[src/rtl/noc_flit_serializer_if.sv]
// rtl/noc_flit_serializer_if.sv - flit-in / phit-out handshake bundle for the NoC serializer
interface noc_flit_serializer_if #(
  parameter int FLIT_W = 64,
  parameter int PHIT_W = 4,
  parameter int VC_W   = 2,
  parameter int LVL_W  = 2
);
  logic              in_valid;
  logic              in_ready;
  logic [FLIT_W-1:0] in_data;
  logic [VC_W-1:0]   in_vc;
  logic              out_valid;
  logic              out_ready;
  logic [PHIT_W-1:0] out_data;
  logic [VC_W-1:0]   out_vc;
  logic              out_sof;
  logic              out_eof;
  logic [LVL_W-1:0]  fifo_level;

  modport master (
    output in_valid, in_data, in_vc, out_ready,
    input  in_ready, out_valid, out_data, out_vc, out_sof, out_eof, fifo_level
  );

  modport slave (
    input  in_valid, in_data, in_vc, out_ready,
    output in_ready, out_valid, out_data, out_vc, out_sof, out_eof, fifo_level
  );
endinterface

[src/rtl/noc_flit_serializer.sv]
// rtl/noc_flit_serializer.sv - flit FIFO that streams its head flit LSB-first as VC-tagged phits
module noc_flit_serializer #(
  parameter int FLIT_W = 64,
  parameter int PHIT_W = 4,
  parameter int DEPTH  = 2,
  parameter int VC_W   = 2
) (
  input  logic clk,
  input  logic rst,
  noc_flit_serializer_if.slave bus
);
  localparam int NPHIT = FLIT_W / PHIT_W;
  localparam int PTR_W = (DEPTH > 1) ? $clog2(DEPTH) : 1;
  localparam int IDX_W = (NPHIT > 1) ? $clog2(NPHIT) : 1;
  localparam int LVL_W = $clog2(DEPTH + 1);
  localparam int ENT_W = VC_W + FLIT_W;

  if ((FLIT_W % PHIT_W) != 0 || NPHIT < 2 || DEPTH < 2 || (DEPTH & (DEPTH - 1)) != 0) begin : g_param_check
    $error("noc_flit_serializer: bad FLIT_W/PHIT_W/DEPTH combination");
  end

  logic [ENT_W-1:0] mem_q [DEPTH];
  logic [ENT_W-1:0] mem_d [DEPTH];
  logic [PTR_W-1:0] wr_ptr_q, wr_ptr_d;
  logic [PTR_W-1:0] rd_ptr_q, rd_ptr_d;
  logic [IDX_W-1:0] phit_idx_q, phit_idx_d;
  logic [LVL_W-1:0] level_q, level_d;

  logic                          in_ready;
  logic                          out_valid;
  logic                          push;
  logic                          xfer;
  logic                          pop;
  logic                          last_phit;
  logic [ENT_W-1:0]              head;
  logic [NPHIT-1:0][PHIT_W-1:0]  head_phits;

  // The head entry is read in place; the phit index selects the slice on the link.
  assign head       = mem_q[rd_ptr_q];
  assign head_phits = head[FLIT_W-1:0];
  assign in_ready   = level_q < LVL_W'(DEPTH);
  assign out_valid  = level_q != '0;
  assign last_phit  = phit_idx_q == IDX_W'(NPHIT - 1);
  assign push       = bus.in_valid & in_ready;
  assign xfer       = out_valid & bus.out_ready;
  assign pop        = xfer & last_phit;

  assign bus.in_ready   = in_ready;
  assign bus.out_valid  = out_valid;
  assign bus.out_data   = out_valid ? head_phits[phit_idx_q] : '0;
  assign bus.out_vc     = out_valid ? head[ENT_W-1:FLIT_W] : '0;
  assign bus.out_sof    = out_valid & (phit_idx_q == '0);
  assign bus.out_eof    = out_valid & last_phit;
  assign bus.fifo_level = level_q;

  always_comb begin
    mem_d      = mem_q;
    wr_ptr_d   = wr_ptr_q;
    rd_ptr_d   = rd_ptr_q;
    phit_idx_d = phit_idx_q;
    level_d    = level_q;

    if (push) begin
      mem_d[wr_ptr_q] = {bus.in_vc, bus.in_data};
      wr_ptr_d        = wr_ptr_q + PTR_W'(1);
    end

    if (xfer) begin
      if (last_phit) begin
        phit_idx_d = '0;
        rd_ptr_d   = rd_ptr_q + PTR_W'(1);
      end else begin
        phit_idx_d = phit_idx_q + IDX_W'(1);
      end
    end

    case ({push, pop})
      2'b10:   level_d = level_q + LVL_W'(1);
      2'b01:   level_d = level_q - LVL_W'(1);
      default: level_d = level_q;
    endcase
  end

  always_ff @(posedge clk or posedge rst) begin
    if (rst) begin
      wr_ptr_q   <= '0;
      rd_ptr_q   <= '0;
      phit_idx_q <= '0;
      level_q    <= '0;
    end else begin
      wr_ptr_q   <= wr_ptr_d;
      rd_ptr_q   <= rd_ptr_d;
      phit_idx_q <= phit_idx_d;
      level_q    <= level_d;
    end
  end

  // Payload storage needs no reset: level gates every read of it.
  always_ff @(posedge clk) begin
    mem_q <= mem_d;
  end
endmodule

[src/flat_wrapper.sv]
// flat-port wrapper written by rule: the top's interface ports become plain ports
module noc_flit_serializer_flat 
#(
  parameter int FLIT_W = 64,
  parameter int PHIT_W = 4,
  parameter int DEPTH  = 2,
  parameter int VC_W   = 2
)
  (clk, rst, bus_in_valid, bus_in_data, bus_in_vc, bus_out_ready, bus_in_ready, bus_out_valid, bus_out_data, bus_out_vc, bus_out_sof, bus_out_eof, bus_fifo_level);
  noc_flit_serializer_if #(.FLIT_W(FLIT_W), .PHIT_W(PHIT_W), .VC_W(VC_W), .LVL_W(2)) bus_i ();
  input  logic clk;
  input  logic rst;
  input wire logic [$bits(bus_i.in_valid)-1:0] bus_in_valid;
  input wire logic [$bits(bus_i.in_data)-1:0] bus_in_data;
  input wire logic [$bits(bus_i.in_vc)-1:0] bus_in_vc;
  input wire logic [$bits(bus_i.out_ready)-1:0] bus_out_ready;
  output wire logic [$bits(bus_i.in_ready)-1:0] bus_in_ready;
  output wire logic [$bits(bus_i.out_valid)-1:0] bus_out_valid;
  output wire logic [$bits(bus_i.out_data)-1:0] bus_out_data;
  output wire logic [$bits(bus_i.out_vc)-1:0] bus_out_vc;
  output wire logic [$bits(bus_i.out_sof)-1:0] bus_out_sof;
  output wire logic [$bits(bus_i.out_eof)-1:0] bus_out_eof;
  output wire logic [$bits(bus_i.fifo_level)-1:0] bus_fifo_level;
  assign bus_i.in_valid = bus_in_valid;
  assign bus_i.in_data = bus_in_data;
  assign bus_i.in_vc = bus_in_vc;
  assign bus_i.out_ready = bus_out_ready;
  assign bus_in_ready = bus_i.in_ready;
  assign bus_out_valid = bus_i.out_valid;
  assign bus_out_data = bus_i.out_data;
  assign bus_out_vc = bus_i.out_vc;
  assign bus_out_sof = bus_i.out_sof;
  assign bus_out_eof = bus_i.out_eof;
  assign bus_fifo_level = bus_i.fifo_level;
  noc_flit_serializer #(.FLIT_W(FLIT_W), .PHIT_W(PHIT_W), .DEPTH(DEPTH), .VC_W(VC_W)) u_core (.clk(clk), .rst(rst), .bus(bus_i));
endmodule
[config.mk]
export PLATFORM = asap7
export DESIGN_NAME = noc_flit_serializer_flat
export DESIGN_NICKNAME = d
export VERILOG_FILES = /design/src/rtl/noc_flit_serializer_if.sv /design/src/rtl/noc_flit_serializer.sv /design/src/flat_wrapper.sv
export SDC_FILE = /design/constraint.sdc
export NUM_CORES = 1
export LEC_CHECK = 0
export BUFFER_PORTS_ARGS = -buffer_cell BUFx2_ASAP7_75t_R
export CELL_PAD_IN_SITES_DETAIL_PLACEMENT = 1
export CELL_PAD_IN_SITES_GLOBAL_PLACEMENT = 2
export CORE_ASPECT_RATIO = 0.8
export CORE_UTILIZATION = 36
export CORNER = BC
export CTS_BUF_LIST = BUFx8_ASAP7_75t_R
export DETAILED_ROUTE_END_ITERATION = 7
export PLACE_DENSITY_LB_ADDON = 0.2
export SYNTH_ARGS = -nofsm -noshare
export SYNTH_HDL_FRONTEND = slang
export SYNTH_SLANG_ARGS = --single-unit
[constraint.sdc]
# times in ps, capacitances in fF
create_clock -name clk -period 230 [get_ports clk]
set_clock_uncertainty 10 [all_clocks]
set_input_delay 46 -clock clk [delete_from_list [all_inputs] [get_ports clk]]
set_output_delay 46 -clock clk [all_outputs]
set_load 3 [all_outputs]
[asap7_excerpts/config.mk]
# Excerpt of asap7/config.mk
# The design's config.mk overrides what is set with ?=.
export DONT_USE_CELLS          = *x1p*_ASAP7* *xp*_ASAP7*
export DONT_USE_CELLS          += SDF* ICG*
export IO_PLACER_H             ?= M4
export IO_PLACER_V             ?= M5
export MIN_ROUTING_LAYER       ?= M2
export MIN_CLK_ROUTING_LAYER   ?= M4
export MAX_ROUTING_LAYER       ?= M7
[asap7_excerpts/tech.lef]
# Excerpt of asap7/lef/asap7_tech_1x_201209.lef
LAYER M2
  TYPE ROUTING ;
  DIRECTION HORIZONTAL ;
  WIDTH 0.018 ;
  PITCH 0.045 0.036 ;
END M2
LAYER M3
  TYPE ROUTING ;
  DIRECTION VERTICAL ;
  PITCH 0.036 ;
  WIDTH 0.018 ;
END M3
LAYER M4
  TYPE ROUTING ;
  DIRECTION HORIZONTAL ;
  PITCH 0.048 ;
  WIDTH 0.024 ;
END M4
LAYER M5
  TYPE ROUTING ;
  DIRECTION VERTICAL ;
  PITCH 0.048 ;
  WIDTH 0.024 ;
END M5
LAYER M6
  TYPE ROUTING ;
  DIRECTION HORIZONTAL ;
  PITCH 0.064 ;
  WIDTH 0.032 ;
END M6
LAYER M7
  TYPE ROUTING ;
  DIRECTION VERTICAL ;
  PITCH 0.064 ;
  WIDTH 0.032 ;
  TYPE ROUTING ;
  DIRECTION VERTICAL ;
END M7
# Excerpt of asap7/lef/asap7sc7p5t_28_R_1x_220121a.lef
SITE asap7sc7p5t
  CLASS CORE ;
  SIZE 0.054 BY 0.270 ;
END asap7sc7p5t
[asap7_excerpts/setRC.tcl]
# Excerpt of asap7/setRC.tcl
# Resistance in kohm and capacitance in fF, per um of wire. Final timing uses extracted values instead.
set_layer_rc -layer M2 -resistance 4.62311E-02 -capacitance 1.84542E-01
set_layer_rc -layer M3 -resistance 3.63251E-02 -capacitance 1.53955E-01
set_layer_rc -layer M4 -resistance 2.03083E-02 -capacitance 1.89434E-01
set_layer_rc -layer M5 -resistance 1.93005E-02 -capacitance 1.71593E-01
set_layer_rc -layer M6 -resistance 1.18619E-02 -capacitance 1.76146E-01
set_layer_rc -layer M7 -resistance 1.25311E-02 -capacitance 1.47030E-01
set_wire_rc -signal -resistance 3.23151E-02 -capacitance 1.73323E-01
set_wire_rc -clock -resistance 5.13971E-02 -capacitance 1.44549E-01
[asap7_excerpts/cells.lib]
/* Excerpt of the cell library that the flow read, with its values unchanged. Cells: for some kinds
   of gate, the type with the most total area after synthesis of the first run. Some cells of the
   worst setup path after synthesis of the first run are included. Some of that path's arcs have
   their delay table, with only the index points near the path's slews and loads. Of an arc's
   conditions, only those that set its delay on the path are kept. Further tables are examples, with
   their first few index points only. Units and nominal conditions, the same in each file, are given
   once. Everything else is left out. */
/* asap7/lib/NLDM/asap7sc7p5t_AO_RVT_FF_nldm_211120.lib.gz */
library (asap7sc7p5t_AO_RVT_FF_nldm_211120) {
  delay_model : table_lookup;
  capacitive_load_unit (1,ff);
  leakage_power_unit : "1pW";
  time_unit : "1ps";
  voltage_unit : "1V";
  nom_temperature : 0;
  nom_voltage : 0.77;
  operating_conditions (PVT_0P77V_0C) {
    process : 1;
    temperature : 0;
    voltage : 0.77;
  }
  lu_table_template (delay_template_7x7_x1) {
    variable_1 : input_net_transition;
    variable_2 : total_output_net_capacitance;
  }
  cell (AO21x1_ASAP7_75t_R) {
    area : 0.08748;
    leakage_power () {
      value : 82.0151;
    }
    pin (Y) {
      direction : output;
      function : "(A1 * A2) + (B)";
      max_capacitance : 46.08;
    }
    pin (A1) {
      direction : input;
      capacitance : 0.620008;
    }
    pin (A2) {
      direction : input;
      capacitance : 0.634173;
    }
    pin (B) {
      direction : input;
      capacitance : 0.634463;
    }
  }
  cell (AO21x2_ASAP7_75t_R) {
    area : 0.10206;
    pin (Y) {
      direction : output;
      function : "(A1 * A2) + (B)";
      max_capacitance : 92.16;
      timing () {
        related_pin : "A2";
        timing_sense : positive_unate;
        timing_type : combinational;
        cell_fall (delay_template_7x7_x1) {
          index_1 ("5, 10, 20");
          index_2 ("2.88, 5.76");
          values ( \
            "19.2061, 23.3113", \
            "20.5338, 24.6547", \
            "23.5467, 27.6445" \
          );
        }
      }
    }
    pin (A1) {
      direction : input;
      capacitance : 0.619635;
    }
    pin (A2) {
      direction : input;
      capacitance : 0.635558;
    }
    pin (B) {
      direction : input;
      capacitance : 0.635811;
    }
  }
}
/* asap7/lib/NLDM/asap7sc7p5t_INVBUF_RVT_FF_nldm_220122.lib.gz */
library (asap7sc7p5t_INVBUF_RVT_FF_nldm_211120) {
  lu_table_template (delay_template_7x7_x1) {
    variable_1 : input_net_transition;
    variable_2 : total_output_net_capacitance;
  }
  cell (BUFx6f_ASAP7_75t_R) {
    area : 0.1458;
    pin (Y) {
      direction : output;
      function : "A";
      max_capacitance : 184.32;
      timing () {
        related_pin : "A";
        timing_sense : positive_unate;
        timing_type : combinational;
        cell_rise (delay_template_7x7_x1) {
          index_1 ("5, 10, 20, 40, 80");
          index_2 ("2.88, 5.76, 11.52");
          values ( \
            "11.1796, 12.8783, 15.8158", \
            "12.7552, 14.4453, 17.3573", \
            "15.2904, 17.0001, 19.9247", \
            "18.7636, 20.5212, 23.5191", \
            "23.2679, 25.1298, 28.2278" \
          );
        }
      }
    }
    pin (A) {
      direction : input;
      capacitance : 1.33316;
    }
  }
}
/* asap7/lib/NLDM/asap7sc7p5t_OA_RVT_FF_nldm_211120.lib.gz */
library (asap7sc7p5t_OA_RVT_FF_nldm_211120) {
  lu_table_template (delay_template_7x7_x1) {
    variable_1 : input_net_transition;
    variable_2 : total_output_net_capacitance;
  }
  cell (OA211x2_ASAP7_75t_R) {
    area : 0.11664;
    leakage_power () {
      value : 109.87;
    }
    pin (Y) {
      direction : output;
      function : "(A1 * B * C) + (A2 * B * C)";
      max_capacitance : 92.16;
      timing () {
        related_pin : "B";
        timing_sense : positive_unate;
        timing_type : combinational;
        when : "(A1 * A2 * C)";
        cell_fall (delay_template_7x7_x1) {
          index_1 ("5, 10");
          index_2 ("1.44, 2.88");
          values ( \
            "25.5709, 28.4498", \
            "27.1545, 30.0301" \
          );
        }
      }
      timing () {
        related_pin : "C";
        timing_sense : positive_unate;
        timing_type : combinational;
        when : "(A1 * A2 * B)";
        cell_fall (delay_template_7x7_x1) {
          index_1 ("5, 10, 20");
          index_2 ("1.44, 2.88, 5.76");
          values ( \
            "27.1437, 30.0481, 34.6625", \
            "28.6706, 31.5883, 36.2155", \
            "31.9513, 34.8739, 39.486" \
          );
        }
      }
    }
    pin (A1) {
      direction : input;
      capacitance : 0.541166;
    }
    pin (A2) {
      direction : input;
      capacitance : 0.570419;
    }
    pin (B) {
      direction : input;
      capacitance : 0.437017;
    }
    pin (C) {
      direction : input;
      capacitance : 0.447261;
    }
  }
}
/* asap7/lib/NLDM/asap7sc7p5t_SIMPLE_RVT_FF_nldm_211120.lib.gz */
library (asap7sc7p5t_SIMPLE_RVT_FF_nldm_250407) {
  lu_table_template (delay_template_7x7) {
    variable_1 : input_net_transition;
    variable_2 : total_output_net_capacitance;
  }
  cell (NAND2x1_ASAP7_75t_R) {
    area : 0.08748;
    pin (Y) {
      direction : output;
      function : "(!A) + (!B)";
      max_capacitance : 46.08;
      timing () {
        related_pin : "A";
        timing_sense : negative_unate;
        timing_type : combinational;
        cell_fall (delay_template_7x7) {
          index_1 ("5, 10, 20, 40");
          index_2 ("0.72, 1.44");
          values ( \
            "5.66927, 7.16922", \
            "6.52672, 8.19198", \
            "7.63134, 9.55224", \
            "8.94421, 11.3913" \
          );
        }
      }
    }
    pin (A) {
      direction : input;
      capacitance : 1.07898;
    }
    pin (B) {
      direction : input;
      capacitance : 1.08055;
    }
  }
  cell (NOR2x1_ASAP7_75t_R) {
    area : 0.08748;
    cell_leakage_power : 45.8729;
    leakage_power () {
      value : 45.8729;
    }
    pin (Y) {
      direction : output;
      function : "(!A * !B)";
      max_capacitance : 46.08;
    }
    pin (A) {
      direction : input;
      capacitance : 1.08944;
    }
    pin (B) {
      direction : input;
      capacitance : 1.10419;
    }
  }
  cell (OR4x1_ASAP7_75t_R) {
    area : 0.10206;
    pin (Y) {
      direction : output;
      function : "(A) + (B) + (C) + (D)";
      max_capacitance : 46.08;
      timing () {
        related_pin : "C";
        timing_sense : positive_unate;
        timing_type : combinational;
        cell_fall (delay_template_7x7) {
          index_1 ("5, 10");
          index_2 ("0.72, 1.44");
          values ( \
            "25.011, 27.8934", \
            "25.9044, 28.7735" \
          );
        }
      }
    }
    pin (A) {
      direction : input;
      capacitance : 0.65693;
    }
    pin (B) {
      direction : input;
      capacitance : 0.613645;
    }
    pin (C) {
      direction : input;
      capacitance : 0.612334;
    }
    pin (D) {
      direction : input;
      capacitance : 0.630443;
    }
  }
}
/* asap7/lib/NLDM/asap7sc7p5t_SEQ_RVT_FF_nldm_220123.lib */
library (asap7sc7p5t_SEQ_RVT_FF_nldm_220123) {
  lu_table_template (delay_template_7x7) {
    variable_1 : input_net_transition;
    variable_2 : total_output_net_capacitance;
  }
  power_lut_template (passive_power_template_7x1) {
    variable_1 : input_transition_time;
  }
  cell (DFFASRHQNx1_ASAP7_75t_R) {
    area : 0.37908;
    pin (QN) {
      direction : output;
      function : "IQN";
      max_capacitance : 46.08;
      timing () {
        related_pin : "CLK";
        timing_sense : non_unate;
        timing_type : rising_edge;
        cell_rise (delay_template_7x7) {
          index_1 ("5, 10");
          index_2 ("2.88, 5.76, 11.52");
          values ( \
            "46.3054, 55.9834, 72.4464", \
            "47.8334, 57.5094, 74.0094" \
          );
        }
      }
    }
    pin (CLK) {
      direction : input;
      capacitance : 0.503152;
    }
    pin (D) {
      direction : input;
      capacitance : 0.623429;
    }
    pin (RESETN) {
      direction : input;
      capacitance : 0.802909;
    }
    pin (SETN) {
      direction : input;
      capacitance : 1.16446;
    }
    ff (IQN,IQNN) {
      clear : "!SETN";
      clocked_on : "CLK";
      next_state : "!D";
      preset : "!RESETN";
    }
  }
  cell (DFFHQNx1_ASAP7_75t_R) {
    area : 0.2916;
    leakage_power () {
      value : 150.698;
    }
    pin (QN) {
      direction : output;
      function : "IQN";
      max_capacitance : 46.08;
    }
    pin (CLK) {
      direction : input;
      capacitance : 0.52201;
      internal_power () {
        when : "(!D * !QN)";
        fall_power (passive_power_template_7x1) {
          index_1 ("5, 10");
          values ( \
            "0.729938, 0.724046" \
          );
        }
      }
    }
    pin (D) {
      direction : input;
      capacitance : 0.62135;
    }
    ff (IQN,IQNN) {
      clocked_on : "CLK";
      next_state : "!D";
    }
  }
}
# The excerpt's cells in the synthesized netlist of the first run
# synth_cell_usage
lib_cell,count,total_area_um2
DFFHQNx1,132,38.491
AO21x1,162,14.172
NOR2x1,133,11.635
OA211x2,39,4.549
NAND2x1,43,3.762
DFFASRHQNx1,8,3.033
OR4x1,6,0.612
BUFx6f,3,0.437
AO21x2,1,0.102
types not in the excerpt (22),184,15.134
total,711,91.927

# Worst setup path after synthesis of the first run, arc by arc
# Ideal clock, no wire load.
# synth_path_start
path_kind,flip-flop to output port
launch_clock_arrival_ps,0.0
# synth_arcs
lib_cell,pins,edge_in_out,input_transition_ps,load_cap_fF,cell_delay_ps,out_arrival_ps
DFFASRHQNx1,CLK->QN,rise->rise,0.0,4.56,50.4,50.4
BUFx6f,A->Y,rise->rise,37.0,6.44,20.3,70.8
BUFx6f,A->Y,rise->rise,10.7,9.02,16.3,87.1
NAND2x1,A->Y,rise->fall,12.4,0.44,6.1,93.2
OA211x2,C->Y,fall->fall,8.4,0.61,26.5,119.7
OR4x1,C->Y,fall->fall,9.2,0.43,24.6,144.3
OA211x2,B->Y,fall->fall,8.4,0.64,25.0,169.3
AO21x2,A2->Y,fall->fall,9.2,3.00,20.5,189.8
# synth_path_end
arrival_time_ps,189.8
required_time_ps,174.0
setup_slack_ps,-15.8

==> reports/metrics.csv, run 1 <==
metric;value;unit
worstMarginPinSlew;95.6;ps
final_period_minus_worst_setup_slack;326;ps
overflow;0;
layout_worst_path_cycle_share;1.42;
worst_ep_required_time;174;ps
num_rows;52;
netlist_instances;711;
area_growth_syn_to_fin;24.7;%
min_delay_path_depth;2;
routed_wl;2180;µm
synth_area;91.9;µm²
cts_max_path_buffers;2;
dp.final_hpwl;1600;µm
layout.filler_cells;1582;
type_of_the_worst_setup_path;reg2out;
outcome;finished with violations;
initial_utilization;0.367;
maximum_achievable_frequency;3070;MHz
routed_wire_length_on_m3;990;µm
fin_area;115;µm²
timing.critical_path.from_type;flop;
worst_ir_drop_on_vdd;10.2;mV
fin_nets;958;
drt_drc_violations_left;0;
power_leakage;71.8;nW
postPlaceCellArea;104;µm²
leading_cell_types_in_the_layout_fill_and_taps_excluded;AO21x1_ASAP7_75t_R (162), NOR2x1_ASAP7_75t_R (133), DFFHQNx1_ASAP7_75t_R (132), BUFx2_ASAP7_75t_R (127), INVx1_ASAP7_75t_R (46);
report.final.hold_viol_count;0;
grt_max_degree;31;
rsz0062_at_grt;true;
worstPathMaxFanout;7;
ys_warn_count;1;
core_region_area;250;µm²
tritoncts.num_buffers;17;
m4_wirelength;148;µm
syn_area_per_cell;0.129;µm²
synth-seq-cells;140;
regToRegSetupSlack;-2;ps
antenna_cells_inserted;0;
failing_checks;negative setup slack;
worstReg2RegEnd;u_core.bus.fifo_level[0];
drt-m2-wl;987;µm
yosysUniqueCellTypes;31;
drt_pass1_iterations;4;
cts_root_buffer;BUFx8_ASAP7_75t_R;
tritoncts;built;
grt_pass1_wl;3380;µm
r2r-start;u_core.phit_idx_q[0];
dp.cells;908;
die-area;324;µm²
hp-start;bus_in_data[18];
setup-violations-final;9;
worst_ep_arrival_time;270;ps
hold-path-endpoint;u_core.mem_q[18];
grt_pass1_vias;6767;
timing.max_slew.rel_slack;0.701;
final_antenna_net_count;0;
final-instance-count-excl-fill;1005;
timing.critical_path.to_type;output port;
maxSlewViolCount;0;
htree_num_levels;4;
power_density;48100;mW/mm²
synth_async_sr_flop_share;0.0571;
reg2reg_depth;9;
ys_seq_area_frac;0.452;
i_o_pin_count;82;
clkLatencyLatePin;49;ps
routed_wire_per_std_cell;2.17;µm
drive_above_1_share;0.367;
layout.cells.most_common;AO21x1_ASAP7_75t_R;
path_clk_slew;14;ps
timing.max_cap.violations;0;
all_layer_gr_usage;0.0836;
maxUsedRoutingLayer;M5;
routed_via_density;6.66;
die_h;16.3;µm
dieWidth;19.9;µm
dominantRegCellSynth;DFFHQNx1_ASAP7_75t_R;
dr_total_vias;6697;
worstHoldPathType;in2reg;
drtIter0Drc;190;
postLayoutSetupSlackWorst;-95.9;ps
number_of_port_buffers;81;
numClockSinks;140;
place.gp.congestion;0.560;
report_power, final:
| part | internal [mW] | leakage (nW) | switching, mW | total [mW] |
|---|---|---|---|---|
| clock | 0.397 | 3.81 | 0.414 | 0.811 |
| sequential | 1.82 | 19.0 | 0.391 | 2.21 |
| combinational | 1.49 | 49.0 | 1.01 | 2.49 |
| total | 3.71 | 71.8 | 1.81 | 5.52 |
sequential cells by signal, indices dropped and copies added, names as in the netlist:
name and count:
u_core.bus.fifo_level 2, u_core.phit_idx_q 4, u_core.wr_ptr_q 1, u_core.rd_ptr_q 1, u_core.mem_q 132
cells by family after synthesis:
group           count (synthesis)  synth area share
simple gates                  234             0.225
compound gates                233             0.247
flops                         140             0.452
buf+inv                        97            0.0657
xor+xnor                        6            0.0105
other cells                     1          0.000476
per-layer routing:
layer	up-vias	global-route usage
M7	-	0
M3	273	0.158
M2	3656	0.205
M4	48	0.0257
M6	0	0
M1	2720	-
M5	0	0.0198
cell type report:
class,count,area (µm²),area share
Tap cell,104,3.03,0.0264
Tie cell,8,0.350,0.00305
Clock inverter,14,1.79,0.0156
Multi-Input combinational cell,473,44.6,0.389
Inverter,47,2.10,0.0183
Timing Repair inverter,1,0.0583,0.000509
Sequential cell,140,41.5,0.362
Timing Repair Buffer,200,18.0,0.157
Clock buffer,18,3.15,0.0275
synthesized netlist by cell type, drive strengths merged (8+ instances only):
cell	count	area, µm²
AO21	163	14.3
OA211	39	4.55
INV	47	2.08
DFFHQN	132	38.5
AND2	33	2.89
NAND2	44	3.91
BUF	50	3.95
NOR2	134	11.8
OA21	8	0.816
AO22	9	1.20
OR3	8	0.700
DFFASRHQN	8	3.03
how the worst max path moves through the flow:
stage / start / cells after the start / slack, ps / endpoint
2_1_floorplan: u_core.rd_ptr_q / 7 / -15 / bus_out_data[2]
3_3_place_gp: u_core.rd_ptr_q / 7 / -44 / bus_out_data[2]
3_5_place_dp: u_core.rd_ptr_q / 7 / -46 / bus_out_data[2]
4_1_cts: u_core.rd_ptr_q / 9 / -93 / bus_out_data[2]
5_1_grt: u_core.rd_ptr_q / 10 / -101 / bus_out_data[0]
6_report: u_core.rd_ptr_q / 9 / -96 / bus_out_data[2]
through the flow:
step           worst slack, ps  hold WS (ps)  power (mW)  setup TNS [ps]  utilization
6_report                 -95.9          1.76        5.52            -478        0.458
5_1_grt                   -101        0.0250        5.70            -543        0.458
4_1_cts                  -92.6        0.0337        5.52            -465        0.455
3_5_place_dp             -45.9          38.4        4.55            -162        0.414
3_3_place_gp             -44.5          38.1        4.53            -156        0.414
2_1_floorplan            -14.7          33.3        4.05           -53.8            -
critical path, stage by stage (launching register included):
cell,delay [ps]
DFFASRHQNx1_ASAP7_75t_R,46
BUFx6f_ASAP7_75t_R,18
BUFx12f_ASAP7_75t_R,15
BUFx6f_ASAP7_75t_R,15
NAND2x1_ASAP7_75t_R,6
OA211x2_ASAP7_75t_R,27
OR4x1_ASAP7_75t_R,28
OA211x2_ASAP7_75t_R,28
AO21x2_ASAP7_75t_R,20
BUFx6f_ASAP7_75t_R,14
timing repair:
action,CTS,global route
hold buffers,45,9
setup buffers,8,2
setup endpoints to repair,8,8
hold endpoints to repair,91,14
pin swaps,9,5
cloned,1,0
gates resized for setup,25,2
(Power assumes the default switching activity.)
==> run 2, diff against run 1 <==
==> constraint.sdc (replaced) <==
# times in ps, capacitances in fF
create_clock -name clk -period 230 [get_ports clk]
set_clock_uncertainty 10 [all_clocks]
set_input_delay 34.5 -clock clk [delete_from_list [all_inputs] [get_ports clk]]
set_output_delay 34.5 -clock clk [all_outputs]
set_load 3 [all_outputs]
==> run 2 against run 1 <==
Hold slack worse by 0.11 ps. Wire length up 1.3%. Power down 2.0%. Cell area up 0.69%. The flow still finishes with violations (negative setup slack). Largest cell class unchanged. Sequential power about the same. Final cell count up 2.6%. Maximum frequency up 7.4%. Setup slack better by 23 ps. Utilization up 0.31 points. Global-route usage up 0.21 points. Non-clock buffer count up 28.
==> reports/metrics.csv, run 2 (synthesized netlist as in run 1, its figures left out) <==
metric;value;unit;change
outcome;finished with violations;;
failing_checks;negative setup slack;;
worstMarginPinSlew;69.6;ps;-26.0 ps
fin_tns_setup;-302;ps;+176 ps
tritoncts;built;;
path_clk_slew;15;ps;about the same
layout_worst_path_cycle_share;1.32;;-0.0981
all_layer_gr_usage;0.0856;;+0.00206
worst_ep_arrival_time;259;ps;-11 ps
tritoncts.num_buffers;17;;unchanged
p_switching;1.76;mW;-2.7%
place.gp.congestion;0.562;;+0.45%
final_period_minus_worst_setup_slack;303;ps;-22.6 ps
max_flop_register;u_core.mem_q;;
cts_max_path_buffers;2;;unchanged
dr_total_vias;6836;;+2.1%
grt_most_used_layer;M2;;
combPwrFrac;0.452;;about the same
core_region_area;250;µm²;unchanged
critical-path-slowest-cell;DFFASRHQNx1_ASAP7_75t_R;;
power_density;46900;mW/mm²;-2.6%
postLayoutSetupSlackWorst;-73.3;ps;+22.6 ps
cts_root_buffer;BUFx8_ASAP7_75t_R;;
grt_max_degree;31;;unchanged
path_cells;BUFx3 > BUFx6f > OA211x2 > OA21x2 > OR4x1 > OA211x2 > AO21x2 > BUFx6f;;
drtIter0Drc;162;;-15%
timing.max_slew.rel_slack;0.782;;+0.0812
rsz0062_at_grt;true;;
i_o_pin_count;82;;unchanged
largest_reg_flops;132;;unchanged
dp.final_hpwl;1590;µm;-0.54%
initial_utilization;0.367;;unchanged
cpLargestDelayFamily;compound AO/OA/AOI/OAI gates;;
pwr-share-seq;0.410;;+0.009
grt_pass1_wl;3470;µm;+2.6%
worstHoldPathType;in2reg;;
type_of_the_worst_setup_path;reg2out;;
maximum_achievable_frequency;3300;MHz;+7.4%
clkLatencyLatePin;48;ps;about the same
overflow;0;;unchanged
drt_drc_violations_left;0;;unchanged
clkPwrFrac;0.139;;-0.008
htree_num_levels;4;;unchanged
routed_wire_per_std_cell;2.14;µm;-1.3%
setup-violations-final;7;;-2
worst_ep_required_time;186;ps;+12 ps
m3_usage;0.158;;+0.000188
layout.cells.most_common;BUFx2_ASAP7_75t_R;;
timing.critical_path.to_type;output port;;
timing.max_cap.violations;0;;unchanged
num_rows;52;;unchanged
leading_cell_types_in_the_layout_fill_and_taps_excluded;BUFx2_ASAP7_75t_R (163), AO21x1_ASAP7_75t_R (162), NOR2x1_ASAP7_75t_R (133), DFFHQNx1_ASAP7_75t_R (132), INVx1_ASAP7_75t_R (46);;
die_h;16.3;µm;unchanged
area_growth_syn_to_fin;25.6;%;
antenna_cells_inserted;0;;unchanged
final_antenna_net_count;0;;unchanged
p_sw_frac;0.326;;-0.00241
timing.critical_path.from_type;flop;;
fin_nets;986;;+2.9%
grt_pass1_vias;6781;;+0.21%
routed_wl;2200;µm;+1.3%
report.final.hold_viol_count;0;;unchanged
maxSlewViolCount;0;;unchanged
die-area;324;µm²;unchanged
grt.m2_usage;0.217;;+0.0118
critPathBufInv;3;;-1
fin_area;115;µm²;+0.69%
max_stage_delay;50;ps;+4 ps
numClockSinks;140;;unchanged
drive_above_1_share;0.386;;+0.0188
routed_via_density;6.63;;-0.50%
layout.filler_cells;1664;;+5.2%
worst_ir_drop_on_vdd;10.1;mV;-0.80%
worstPathMaxFanout;4;;-3
use_m4;0.0242;;-0.00147
number_of_port_buffers;81;;unchanged
power_leakage;72.0;nW;+0.21%
dieWidth;19.9;µm;unchanged
power.internal;3.65;mW;-1.6%
postPlaceCellArea;103;µm²;-0.84%
drt_pass1_iterations;4;;unchanged
==> run 2: changes by cell type in the layout (fill, tap and decap cells not counted), sizes merged <==
cell     change
CKINVDC      -2
BUF         +28
==> run 2: timing repair <==
item,in CTS,in global routing
setup buffers,6,0
endpoints found under the hold margin,141,11
setup endpoints to repair,8,8
hold buffers,82,8
pin swaps,6,8
gates cloned,3,0
gates resized for setup,32,4
==> run 2: power groups by stage <==
| stage | clock [mW] | sequential (mW) | combinational [mW] |
|---|---|---|---|
| 2_1_floorplan | 0 | 2.20 | 1.85 |
| 3_3_place_gp | 0 | 2.25 | 2.24 |
| 3_5_place_dp | 0 | 2.25 | 2.26 |
| 4_1_cts | 0.761 | 2.22 | 2.44 |
| 5_1_grt | 0.787 | 2.25 | 2.56 |
| 6_report | 0.749 | 2.22 | 2.44 |
==> run 2: cell type report <==
class	count	area (µm²)	area share
Tap cell	104	3.03	0.0263
Sequential cell	140	41.5	0.360
Inverter	47	2.13	0.0184
Timing Repair inverter	1	0.0729	0.000631
Clock buffer	18	3.15	0.0273
Tie cell	8	0.350	0.00303
Clock inverter	12	0.919	0.00796
Timing Repair Buffer	228	19.6	0.169
Multi-Input combinational cell	473	44.7	0.387
==> run 2: metal layers <==
metal | vias up | routed length [µm]
M1 | 2774 | -
M3 | 250 | 990
M6 | 0 | 0
M2 | 3760 | 1040
M5 | 0 | 48
M7 | - | 0
M4 | 52 | 124
==> run 2: path summary, 6_finish.rpt <==
| path | cells past startpoint | endpoint | startpoint | slack (ps) |
|---|---|---|---|---|
| setup / recovery | 8 | bus_out_data[2] | u_core.phit_idx_q[0] | -73 |
| hold / removal | 3 | u_core.mem_q[15] | bus_in_data[15] | 2 |
| setup reg to reg | 7 | u_core.bus.fifo_level[0] | u_core.phit_idx_q[0] | 22 |
| hold reg to reg | 2 | u_core.mem_q[70] | u_core.mem_q[70] | 39 |
| max in group asynchronous | 4 | u_core.rd_ptr_q | rst | 182 |
| min in group asynchronous | 4 | u_core.bus.fifo_level[0] | rst | 14 |
==> run 2: metrics by stage <==
step / util / setup slack [ps] / hold WS (ps) / power, mW / instances
floorplan: - / -3.22 / 21.8 / 4.05 / 718
global placement: 0.411 / -24.3 / 35.8 / 4.49 / 902
detailed placement: 0.411 / -26.3 / 37.1 / 4.51 / 902
CTS: 0.458 / -75.1 / 0.0112 / 5.42 / 1023
global route: 0.461 / -81.0 / 0.0167 / 5.59 / 1031
finish: 0.461 / -73.3 / 1.64 / 5.41 / 1031
==> run 2: worst min-delay path, stage by stage <==
cell and delay, ps:
BUFx2_ASAP7_75t_R 11, BUFx2_ASAP7_75t_R 13, AO21x1_ASAP7_75t_R 14
==> run 3, diff against run 2 <==
--- a/config.mk
+++ b/config.mk
@@ -13,7 +13,7 @@
 export CORNER = BC
 export CTS_BUF_LIST = BUFx8_ASAP7_75t_R
 export DETAILED_ROUTE_END_ITERATION = 7
-export PLACE_DENSITY_LB_ADDON = 0.2
+export PLACE_DENSITY_LB_ADDON = 0.1
 export SYNTH_ARGS = -nofsm -noshare
 export SYNTH_HDL_FRONTEND = slang
 export SYNTH_SLANG_ARGS = --single-unit
==> run 3 against run 2 <==
The run still ends with negative setup slack unresolved. Final cell count increased by 1.9%. Cell area increased by 2.0%. Die area did not move. Critical path depth increased by 1. Via count up 1.3%. Global-route usage up 0.20 points. Non-clock buffer count up 19. Clock power up 6.5%. Setup slack worse by 2.8 ps. Flip-flop and latch count did not move. Sequential share of layout area fell by 0.69 points. Wire length increased by 1.0%.
==> reports/metrics.csv, run 3 (synthesized netlist as in run 1, its figures left out) <==
metric;value;unit;change
htree_num_levels;4;;unchanged
worstMarginPinSlew;60.0;ps;-9.63 ps
fin_tns_setup;-324;ps;-21.4 ps
min_delay_path_depth;3;;unchanged
max_flop_register;u_core.mem_q;;
worstPathMaxFanout;10;;+6
timing.max_cap.violations;0;;unchanged
grt_pass1_wl;3530;µm;+1.7%
area.sequential;41.5;µm²;unchanged
finalHoldWorstSlack;1.80;ps;+0.160 ps
clkLatencyLatePin;48;ps;about the same
die-area;324;µm²;unchanged
dr_total_vias;6924;;+1.3%
grt_max_degree;27;;-13%
drive_above_1_share;0.397;;+0.0109
die_h;16.3;µm;unchanged
final_period_minus_worst_setup_slack;306;ps;+2.79 ps
largest_reg_flops;132;;unchanged
reg2reg_depth;9;;+2
rsz0062_at_grt;true;;
postPlaceCellArea;103;µm²;+0.45%
core_region_area;250;µm²;unchanged
type_of_the_worst_setup_path;reg2out;;
area_growth_syn_to_fin;28.1;%;
dieWidth;19.9;µm;unchanged
num_rows;52;;unchanged
numClockSinks;140;;unchanged
path_clk_slew;14;ps;about the same
grt_pass1_vias;7045;;+3.9%
drt_pass1_iterations;2;;-2
drt_drc_violations_left;0;;unchanged
antenna_cells_inserted;0;;unchanged
worstHoldPathType;in2reg;;
dp.final_hpwl;1570;µm;-1.1%
power_leakage;73.8;nW;+2.6%
timing.max_slew.rel_slack;0.813;;+0.0301
area_of_the_multi_input_gates;44.7;µm²;-0.13%
regToRegSetupSlack;10;ps;-12 ps
fin_util;0.471;;+0.00903
final-instance-count-excl-fill;1051;;+1.9%
place.gp.congestion;0.567;;+0.94%
tritoncts;built;;
maximum_achievable_frequency;3270;MHz;-0.91%
routed_wire_per_std_cell;2.12;µm;-0.92%
tritoncts.num_buffers;17;;unchanged
fin_nets;1004;;+1.8%
cts_root_buffer;BUFx8_ASAP7_75t_R;;
worst_ir_drop_on_vdd;10.0;mV;-1.1%
routed_wire_length_on_m3;1030;µm;+4.4%
failing_checks;negative setup slack;;
fin_area;118;µm²;+2.0%
i_o_pin_count;82;;unchanged
leading_cell_types_in_the_layout_fill_and_taps_excluded;BUFx2_ASAP7_75t_R (176), AO21x1_ASAP7_75t_R (162), NOR2x1_ASAP7_75t_R (133), DFFHQNx1_ASAP7_75t_R (132), INVx1_ASAP7_75t_R (46);;
dp.cells;908;;+0.67%
drtIter0Drc;142;;-12%
routed_via_density;6.59;;-0.64%
cts_max_path_buffers;2;;unchanged
maxSlewViolCount;0;;unchanged
worst_ep_arrival_time;262;ps;+3 ps
all_layer_gr_usage;0.0876;;+0.00201
number_of_port_buffers;81;;unchanged
layout.filler_cells;1706;;+2.5%
overflow;0;;unchanged
timing.critical_path.from_type;flop;;
initial_utilization;0.367;;unchanged
setup-violations-final;8;;+1
report.final.hold_viol_count;0;;unchanged
power_density;47000;mW/mm²;+0.27%
routed_wl;2230;µm;+1.0%
postLayoutSetupSlackWorst;-76.1;ps;-2.79 ps
worst_ep_required_time;186;ps;about the same
outcome;finished with violations;;
m4_wirelength;122;µm;-1.6%
layout.cells.most_common;BUFx2_ASAP7_75t_R;;
layout_worst_path_cycle_share;1.33;;+0.0121
timing.critical_path.to_type;output port;;
final_antenna_net_count;0;;unchanged
drt-m2-wl;1010;µm;-2.6%
-- run 3: cell count changes in the layout (fill, tap and decap cells not counted), sizes merged --
cell | before | now
BUF | 246 | 266
-- run 3: metal layers --
layer  GRT usage  vias up  share of wire
M1             -     2812              -
M7             0        -              0
M6             0        0              0
M5        0.0218        0          0.024
M4        0.0257       62          0.055
M2         0.212     3809           0.46
M3         0.169      241           0.46
-- run 3: cell type report --
class / instances / share of cell area
clock buffers: 19 / 0.0282
clock inverters: 13 / 0.00954
inverters: 47 / 0.0178
multi-input cells: 473 / 0.379
flip-flops and latches: 140 / 0.353
well taps: 104 / 0.0258
tie cells: 8 / 0.00297
repair buffers: 247 / 0.183
-- run 3: critical path: stages, from the launching register on --
cell and delay [ps]:
DFFASRHQNx1_ASAP7_75t_R 42, BUFx6f_ASAP7_75t_R 20, INVx4_ASAP7_75t_R 10, BUFx6f_ASAP7_75t_R 17, BUFx3_ASAP7_75t_R 17, NAND2x1_ASAP7_75t_R 6, OA211x2_ASAP7_75t_R 26, OR4x1_ASAP7_75t_R 27
AO32x1_ASAP7_75t_R 25, BUFx3_ASAP7_75t_R 17
-- run 3: report_power, final --
group          switching (mW)  total, mW  internal [mW]  leakage (nW)
Clock                   0.393      0.798          0.405          3.72
Combinational            1.01       2.52           1.51          51.1
Sequential              0.391       2.21           1.82          19.0
-- run 3: worst paths after layout --
check | startpoint | end
worst max register to register | u_core.phit_idx_q[0] | u_core.bus.fifo_level[0]
worst max-delay path | u_core.rd_ptr_q | bus_out_data[3]
worst min-delay path | bus_in_data[44] | u_core.mem_q[44]
min in group asynchronous | rst | u_core.wr_ptr_q
worst min register to register | u_core.mem_q[48] | u_core.mem_q[48]
max in group asynchronous | rst | u_core.phit_idx_q[0]
-- run 3: through the flow --
| step | setup WS, ps | total power, mW |
|---|---|---|
| 3_3_place_gp | -33.8 | 4.51 |
| 2_1_floorplan | -3.22 | 4.05 |
| 5_1_grt | -83.1 | 5.72 |
| 3_5_place_dp | -34.3 | 4.53 |
| 6_report | -76.1 | 5.53 |
| 4_1_cts | -76.0 | 5.52 |
-- run 3: timing repair --
item / CTS / global route
gates cloned: 3 / 0
pin swaps: 4 / 0
hold buffers: 98 / 4
endpoints found under the setup margin: 8 / 8
gates resized for setup: 36 / 6
setup buffers: 3 / 3
hold endpoints to repair: 141 / 5
